--- config.mk ---
export PLATFORM = ihp-sg13g2
export DESIGN_NAME = car_queue_dispatch
export DESIGN_NICKNAME = d
export VERILOG_FILES = /design/src/rtl/car_queue_dispatch.sv
export SDC_FILE = /design/constraint.sdc
export NUM_CORES = 1
export LEC_CHECK = 0
export ABC_AREA = 1
export BUFFER_PORTS_ARGS = -buffer_cell sg13g2_buf_2
export CAP_MARGIN = 0
export CORE_AREA = 30 30 93 96
export CTS_BUF_LIST = sg13g2_buf_8
export DETAILED_ROUTE_END_ITERATION = 16
export DIE_AREA = 0 0 123 126
export SYNTH_ARGS = -nofsm -noshare
export SYNTH_HDL_FRONTEND = slang
export SYNTH_SLANG_ARGS = --single-unit
export TNS_END_PERCENT = 10
--- constraint.sdc ---
create_clock -name traffic_clk -period 1.6 [get_ports traffic_clk]
set_clock_uncertainty 0.2 [all_clocks]
set_input_delay 0.08 -clock traffic_clk [delete_from_list [all_inputs] [get_ports traffic_clk]]
set_output_delay 0.08 -clock traffic_clk [all_outputs]
set_load 0.01 [all_outputs]
--- src/rtl/car_queue_dispatch.sv ---
// Per-lane waiting-car queue with a one-at-a-time launch handshake toward the
// left-turn car animator. Tracks queue depth and flags refused arrivals and
// decrements seen on an empty queue.
//
// state   | meaning
// IDLE    | no launch outstanding; request when go and queue not empty
// REQUEST | add_car high, waiting for the animator's decrement_car
// GAP     | post-launch spacing, GAP_CYCLES cycles before re-arming
module car_queue_dispatch #(
  parameter int MAX_CARS   = 7,
  parameter int CNT_W      = 3,
  parameter int GAP_CYCLES = 2
) (
  input  logic             traffic_clk,
  input  logic             reset,
  input  logic             car_arrive,
  input  logic             go,
  input  logic             decrement_car,
  output logic             add_car,
  output logic [CNT_W-1:0] car_count,
  output logic             queue_full,
  output logic             queue_empty,
  output logic             dropped_car,
  output logic             underflow_err
);

  localparam logic [CNT_W-1:0] MAX_CNT  = CNT_W'(MAX_CARS);
  localparam logic [3:0]       GAP_LOAD = 4'(GAP_CYCLES);

  typedef enum logic [1:0] {
    IDLE    = 2'd0,
    REQUEST = 2'd1,
    GAP     = 2'd2
  } state_t;

  state_t     state;
  logic [3:0] gap_cnt;

  assign queue_full  = (car_count == MAX_CNT);
  assign queue_empty = (car_count == '0);

  // A simultaneous arrival and departure cancel out with no side effects.
  always_ff @(posedge traffic_clk or negedge reset) begin
    if (!reset) begin
      car_count     <= '0;
      dropped_car   <= 1'b0;
      underflow_err <= 1'b0;
    end else begin
      dropped_car <= 1'b0;
      if (car_arrive && !decrement_car) begin
        if (car_count != MAX_CNT) car_count <= car_count + 1'b1;
        else                      dropped_car <= 1'b1;
      end else if (decrement_car && !car_arrive) begin
        if (car_count != '0) car_count <= car_count - 1'b1;
        else                 underflow_err <= 1'b1;
      end
    end
  end

  // add_car is registered alongside state so it is high exactly in REQUEST.
  always_ff @(posedge traffic_clk or negedge reset) begin
    if (!reset) begin
      state   <= IDLE;
      gap_cnt <= '0;
      add_car <= 1'b0;
    end else begin
      case (state)
        IDLE: begin
          if (decrement_car) begin
            state   <= GAP;
            gap_cnt <= GAP_LOAD;
            add_car <= 1'b0;
          end else if (go && car_count != '0) begin
            state   <= REQUEST;
            add_car <= 1'b1;
          end
        end
        REQUEST: begin
          if (decrement_car) begin
            state   <= GAP;
            gap_cnt <= GAP_LOAD;
            add_car <= 1'b0;
          end else if (!go) begin
            state   <= IDLE;
            add_car <= 1'b0;
          end
        end
        GAP: begin
          gap_cnt <= gap_cnt - 1'b1;
          if (gap_cnt <= 4'd1) state <= IDLE;
        end
        default: begin
          state   <= IDLE;
          gap_cnt <= '0;
          add_car <= 1'b0;
        end
      endcase
    end
  end

endmodule

==> results of run 1 <==
==> cell usage in the layout (no fill, tap or decap), types with 2 or more instances in the layout <==
| master | count |
|---|---|
| a21oi_1 | 3 |
| buf_2 | 12 |
| buf_8 | 3 |
| dfrbpq_1 | 12 |
| dlygate4sd3_1 | 3 |
| inv_1 | 11 |
| inv_2 | 2 |
| nand2_1 | 6 |
| nand2_2 | 11 |
| nand4_1 | 2 |
| nor2_1 | 5 |
| o21ai_1 | 10 |
| xor2_1 | 2 |
==> report_power, final <==
| part | switching (mW) | internal, mW | total, mW |
|---|---|---|---|
| Clock | 0.0653 | 0.138 | 0.203 |
| Sequential | 0.0719 | 0.575 | 0.647 |
| Combinational | 0.207 | 0.152 | 0.359 |
==> tightest hold or removal path, cell delays in order <==
cell and delay, ps:
buf_2 60, inv_1 40, nor2_1 40, nand4_1 70, nand2_2 50
==> stage by stage <==
stage                     cells  setup slack (ps)  power, mW
after floorplan              73             672.6     0.8766
after global placement       86             617.2     0.9974
after detailed placement     86             596.3      1.011
after CTS                    92             450.8      1.223
after global routing         92             386.2      1.283
final                        92             453.7      1.210
==> layout make-up <==
type,instances,share of cell area [%]
Timing Repair Buffer,16,12.02
Inverter,14,6.209
Clock buffer,3,5.152
Sequential cell,12,42.80
Multi-Input combinational cell,47,33.82
==> worst paths after layout <==
check                           slack (ps)          start            to
worst min register to register          90        add_car       add_car
max in group asynchronous              600          reset    gap_cnt[0]
worst max-delay path                   450  decrement_car      state[0]
worst max register to register         580   car_count[0]  car_count[1]
worst min-delay path                    50             go       add_car
min in group asynchronous              360          reset  car_count[2]
==> logic make-up (layout without fill, tap and decap cells) <==
family / count (synthesis) / in the layout / synth area share [%]
buf+inv: 14 / 33 / 7.496
simple gates: 29 / 29 / 24.24
compound gates: 15 / 15 / 12.76
xor+xnor: 3 / 3 / 3.828
flops: 12 / 12 / 51.67
==> state kept, by name, summed over array words and instances (netlist names) <==
| register | count |
|---|---|
| underflow_err | 1 |
| dropped_car | 1 |
| state | 2 |
| gap_cnt | 4 |
| car_count | 3 |
| add_car | 1 |
==> Yosys cell counts <==
library cell	instances	area [um2]
nand3b_1	1	12.70
dfrbpq_1	12	587.9
xnor2_1	1	14.52
inv_4	1	10.89
nand4_1	2	21.77
xor2_1	2	29.03
nand2_2	11	119.8
a21oi_2	1	14.52
nor2_1	5	36.29
a21o_1	1	12.70
inv_2	2	14.52
nand3_1	1	9.072
o21ai_1	10	90.72
nor3_1	1	9.072
nor2_2	1	10.89
nand2_1	6	43.55
nor2b_2	1	12.70
inv_1	11	59.88
a21oi_1	3	27.22
==> layer usage <==
layer / vias to the layer above / global-route usage (%) / share of wire, %
Metal1: 281 / - / -
Metal4: 0 / 0 / 3.0
Metal2: 213 / 4.452 / 51
Metal3: 11 / 3.039 / 45
Metal5: - / 0 / 0
==> timing repair <==
item                                    CTS  global route
endpoints found under the setup margin    0             0
endpoints found under the hold margin     9             0
hold buffers                              3             0
==> key figures, run 1 <==
Setup path
  – Critical-path top delay cell: dlygate4sd3_1
  – CP delay by family, top: buffers and inverters
  – Critical path depth: 7
  – CP peak stage delay: 360 ps
  – Critical path launch point type: primary input
  – Worst Setup End Kind: flip-flop
  – CP Data Arrival Time: 940 ps
  – Setup CP Type: in -> reg
  – CP cell instances: dlygate4sd3_1 -> buf_2 -> inv_4 -> nand2_2 -> a21oi_1 -> nand2_2 -> o21ai_1
  – Worst Path Buf+Inv: 3
  – R2R cell count: 6
  – Max FO, Critical Path: 5
  – CP most frequent cell: nand2_2
  – Worst EP required: 1390 ps

STA
  – Worst rel slew slack: 93.28%
  – Hold Slack: 50.71 ps
  – Max-slew violation count: 0
  – Crit path time final: 1146 ps
  – Crit share post-route: 71.65%
  – Final hold vios: 0
  – Max-fanout violation count: 0
  – Setup violators final: 0
  – RSZ-0062 raised after global routing: no
  – Total negative slack: 0 ps
  – Max Fclk: 0.8723 GHz
  – Worst-Margin Slew: 168.5 ps

Run
  – Max Cap Violations: 0

Logic synthesis
  – Sequential element share of the synthesized area: 51.67%
  – Post-Syn Nets: 78
  – Cells after synthesis: 73
  – Synth cell types: 19
  – Mapped Area: 1138 um2
  – Yosys warnings: 1
  – FF+latch count, synth: 12
  – Mean Syn Cell Area: 15.58 um2

Floorplan
  – # Taps: 0
  – Die Footprint: 15500 um2
  – CORE AREA: 4010 um2
  – Die W: 123 um
  – Chip height: 126 um
  – Row count: 17
  – I/O pins: 13
  – Initial Util: 28.37%

Layout
  – Post-route cell area: 1374 um2
  – Fillers: 262
  – Multi-input logic area: 464.5 um2
  – Area Growth Syn to Fin: 20.73%
  – Ratio of cells with drive above 1 in the final layout: 34.78%
  – N_diodes: 0
  – Register area: 587.9 um2
  – Final Core Density: 34.25%
  – Nets: 99

Pwr
  – Lkg Pwr: 173.1 nW
  – Peak supply drop: 14860 uV
  – Power density over cell area: 880.6 nW/um2

Routing
  – Initial DRC count: 17
  – WL Metal2: 1.034 mm
  – DR WL Metal4: 61 um
  – Routed wl Metal3: 915 um
  – Detailed Routing Iterations Pass 1: 4
  – Drt drc: 0
  – DRT Wirelength: 2.011 mm
  – Drt wl/cell: 21.86 um
  – Post-DRT Antenna Nets: 0
  – Vias after detailed routing: 505
  – Vias/cell: 5.489

Clocking
  – Max Root-Sink Buffers: 2
  – Root buffer cell: buf_8
  – CTS buffer count: 3
  – H-Tree Depth: 1
  – Clk sinks: 12
  – CTS tree: done
  – Clock transition at path regs: 30 ps
  – Worst skew pair latency: 120 ps
  – # Post-CTS Setup Buffers: 0
  – Post-cts resize count: 0

GRT
  – First-pass GRT wire length: 3.103 mm
  – Initial antenna violation count: 0
  – Pin count of the biggest net entering global routing: 8
  – Tot GR Track Use: 1.830%
  – Total grt overflow: 0
  – Vias in the first global route: 526

Place
  – HPWL Detailed: 1.655 mm
  – Number of port buffers: 12
  – DP Area: 1254 um2
  – Placer Congestion: 0.4965

Worst hold path
  – Worst hold path class: in -> reg
  – WHS Path Cells: 5

Outcome
  – Status: finished clean
(Power assumes the default switching activity.)
==> run 2, diff against run 1 <==
ABC_AREA = 0   (was 1)
clock period = 0.9 ns   (was 1.6 ns; I/O delays follow)
==> key figures, run 2 <==
Floorplan
  – Die W: 123 um (unchanged)
  – CORE AREA: 4010 um2 (unchanged)
  – # Taps: 0 (unchanged)
  – Chip height: 126 um (unchanged)
  – Initial Util: 28.33% (was 28.37%)
  – Die Footprint: 15500 um2 (unchanged)
  – I/O pins: 13 (unchanged)
  – Row count: 17 (unchanged)

Setup path
  – CP most frequent cell: buf_2 (was nand2_2)
  – Critical path launch point type: flip-flop (was primary input)
  – Worst Setup End Kind: output pin (was flip-flop)
  – CP peak stage delay: 190 ps (was 360 ps)
  – CP Capture Point: queue_full (was state[0])
  – Worst EP required: 650 ps (was 1390 ps)
  – Setup CP Type: reg -> out (was in -> reg)
  – Worst R2R End: car_count[0] (was car_count[1])
  – Critical-path top delay cell: dfrbpq_2 (was dlygate4sd3_1)
  – Worst r2r src: car_count[2] (was car_count[0])
  – R2R cell count: 4 (was 6)
  – R2R setup slack: 20 ps (was 580 ps)
  – Max FO, Critical Path: 4 (was 5)
  – CP Data Arrival Time: 640 ps (was 940 ps)
  – Crit path launch: car_count[2] (was decrement_car)
  – CP cell instances: buf_2 -> and3_1 -> buf_2 (was dlygate4sd3_1 -> buf_2 -> inv_4 -> nand2_2 -> a21oi_1 -> nand2_2 -> o21ai_1)

STA
  – Crit share post-route: 97.91%
  – Hold Slack: -93.79 ps (was 50.71 ps)
  – Final hold vios: 4 (was 0)
  – Setup violators final: 0 (unchanged)
  – Max-slew violation count: 0 (unchanged)
  – Worst rel slew slack: 94.76% (was 93.28%)
  – Max Fclk: 1.135 GHz
  – RSZ-0062 raised after global routing: yes (was no)
  – Max-fanout violation count: 0 (unchanged)
  – Worst-Margin Slew: 131.3 ps (was 168.5 ps)
  – Final Worst Setup Slack: 18.82 ps (was 453.7 ps)
  – Crit path time final: 881.2 ps

Routing
  – Initial DRC count: 33 (was 17)
  – Detailed Routing Iterations Pass 1: 4 (unchanged)
  – DRT Wirelength: 2.230 mm (was 2.011 mm)
  – Vias after detailed routing: 487 (was 505)
  – Vias/cell: 5.729 (was 5.489)
  – WL Metal2: 1.238 mm (was 1.034 mm)
  – Routed wl Metal3: 973 um (was 915 um)
  – Drt drc: 0 (unchanged)
  – Drt wl/cell: 26.24 um (was 21.86 um)
  – Post-DRT Antenna Nets: 0 (unchanged)
  – DR WL Metal4: 18 um (was 61 um)

Layout
  – Commonest non-fill, non-tap cell in the layout: buf_2
  – Nets: 92 (was 99)
  – Area Growth Syn to Fin: 21.25% (was 20.73%)
  – Ratio of cells with drive above 1 in the final layout: 30.59% (was 34.78%)
  – Largest register FFs: 4 (unchanged)
  – Largest register by flop count: gap_cnt (unchanged)
  – Top flop regs: gap_cnt: 4 flops, car_count: 3 flops, state: 2 flops (unchanged)
  – N_diodes: 0 (unchanged)
  – Fin cells: 85 (was 92)
  – Most frequent cells in the layout: buf_2, o21ai_1, dfrbpq_1, nand2b_1 (was dfrbpq_1, buf_2, inv_1, nand2_2, o21ai_1)

Pwr
  – Switching share of power: 25.51% (was 28.45%)
  – Clock group share of total power: 18.2% (was 16.8%)
  – Sw power: 0.5264 mW (was 0.3441 mW)
  – Tot Pwr: 2.064 mW (was 1.210 mW)
  – Combinational fraction of design power: 26.5% (was 29.7%)
  – Sequential Power Share: 55.4% (was 53.5%)
  – Power density over cell area: 1499 nW/um2 (was 880.6 nW/um2)
  – Peak supply drop: 5422 uV (was 14860 uV)
  – Int Pwr: 1.537 mW (was 0.8653 mW)
  – Lkg Pwr: 169.7 nW (was 173.1 nW)

GRT
  – First-pass GRT wire length: 3.391 mm (was 3.103 mm)
  – Total grt overflow: 0 (unchanged)
  – Tot GR Track Use: 2.004% (was 1.830%)
  – Vias in the first global route: 500 (was 526)
  – Pin count of the biggest net entering global routing: 9 (was 8)
  – Initial antenna violation count: 0 (unchanged)

Logic synthesis
  – Most frequent cells after synthesis: dfrbpq_1, o21ai_1, nand2b_1, inv_1, nor3_1 (was dfrbpq_1, inv_1, nand2_2, o21ai_1, nand2_1)
  – Synth top area share: 51.76% (was 51.67%)
  – Largest area contributor in the netlist: dfrbpq_1 (unchanged)
  – Top post-synthesis cells by area: dfrbpq_1, o21ai_1, nand2b_1 (was dfrbpq_1, nand2_2, o21ai_1)
  – Top FF cell, synth: dfrbpq_1 (unchanged)
  – Post-Syn Nets: 69 (was 78)
  – Mean Syn Cell Area: 17.75 um2 (was 15.58 um2)
  – Mapped Area: 1136 um2 (was 1138 um2)
  – Synth cell types: 20 (was 19)
  – FF+latch count, synth: 12 (unchanged)
  – Cells after synthesis: 64 (was 73)
  – Yosys warnings: 1 (unchanged)
  – Sequential element share of the synthesized area: 51.76% (was 51.67%)

Place
  – Worst slack, placed: 4.083 ps (was 596.3 ps)
  – HPWL Detailed: 1.780 mm (was 1.655 mm)
  – Placed cells: 80 (was 86)
  – Placer Congestion: 0.4981 (was 0.4965)
  – Number of port buffers: 12 (unchanged)

Clocking
  – Clock transition at path regs: 30 ps (about the same)
  – Clk sinks: 12 (unchanged)
  – Max Root-Sink Buffers: 2 (unchanged)
  – # hold bufs at CTS: 1 (was 3)
  – H-Tree Depth: 1 (unchanged)
  – CTS tree: done (unchanged)
  – CTS buffer count: 3 (unchanged)
  – Worst skew pair latency: 130 ps (was 120 ps)
  – Root buffer cell: buf_8 (unchanged)

Outcome
  – Failing checks: negative hold slack
  – Status: finished with violations (was finished clean)

Run
  – Max Cap Violations: 0 (unchanged)

Worst hold path
  – Worst hold path class: in -> reg (unchanged)
-- run 2: cell types whose count changed after synthesis, sizes merged, moves of 3 or more --
cell    change
nand2      -14
nor3        +4
nor2        -4
nand2b      +6
and2        +3
inv         -9
-- run 2: final cells by class --
class                   instances  area (um2)
fillers                       273        2633
flip-flops and latches         12       593.3
multi-input cells              46       489.9
repair buffers                 19       194.1
clock buffers                   3       70.76
inverters                       5       29.03
-- run 2: power by group through the flow --
stage	clock, mW	sequential [mW]	combinational (mW)
after CTS	0.385	1.14	0.557
after global placement	0	1.12	0.527
after floorplan	0	1.13	0.320
after detailed placement	0	1.14	0.530
after global routing	0.398	1.17	0.602
final	0.375	1.14	0.546
-- run 2: routing by layer --
| metal | vias to the layer above | GRT usage (%) | share of wire [%] |
|---|---|---|---|
| Metal4 | 0 | 0 | 0.81 |
| Metal5 | - | 0 | 0 |
| Metal1 | 276 | - | - |
| Metal2 | 204 | 5.109 | 56 |
| Metal3 | 7 | 3.152 | 44 |
-- run 2: through the flow --
stage | util (%) | instance area [um2] | setup TNS (ps)
after floorplan | - | 1143 | 0
after global placement | 31.18 | 1250 | 0
after detailed placement | 31.18 | 1250 | 0
after CTS | 34.12 | 1368 | -6.421
after global routing | 34.34 | 1377 | -45.99
final | 34.34 | 1377 | 0
-- run 2: how the worst min path moves through the flow --
stage | from | to | slack, ps | depth (start not counted)
after global placement | go | state[0] | 40 | 3
after floorplan | reset | add_car | -60 | 0
after global routing | go | state[0] | -90 | 3
after CTS | go | state[0] | -100 | 3
after detailed placement | go | state[0] | 40 | 3
final | go | state[0] | -90 | 3
-- run 2: timing repair --
item / 4_1_cts / 5_1_grt
pin swaps: 0 / 0
setup endpoints to repair: 3 / 6
resized for setup: 4 / 2
setup buffers: 1 / 0
cloned: 0 / 0
endpoints found under the hold margin: 8 / 2
-- run 2: worst max-delay path, delay by kind of cell (launching register included) --
family	cells	cell delay [ps]
flip-flops	1	190
AND/OR/NAND/NOR	1	140
buffers and inverters	2	180
-- run 2: kinds of logic (layout without fill, tap and decap cells) --
logic type,after synthesis,after routing,synth area share [%]
XOR/XNOR,2,2,2.556
AND/OR/NAND/NOR,27,27,22.36
flip-flops,12,12,51.76
AO/OA/AOI/OAI,16,16,13.58
multiplexers,1,1,3.355
buffers and inverters,6,27,6.390
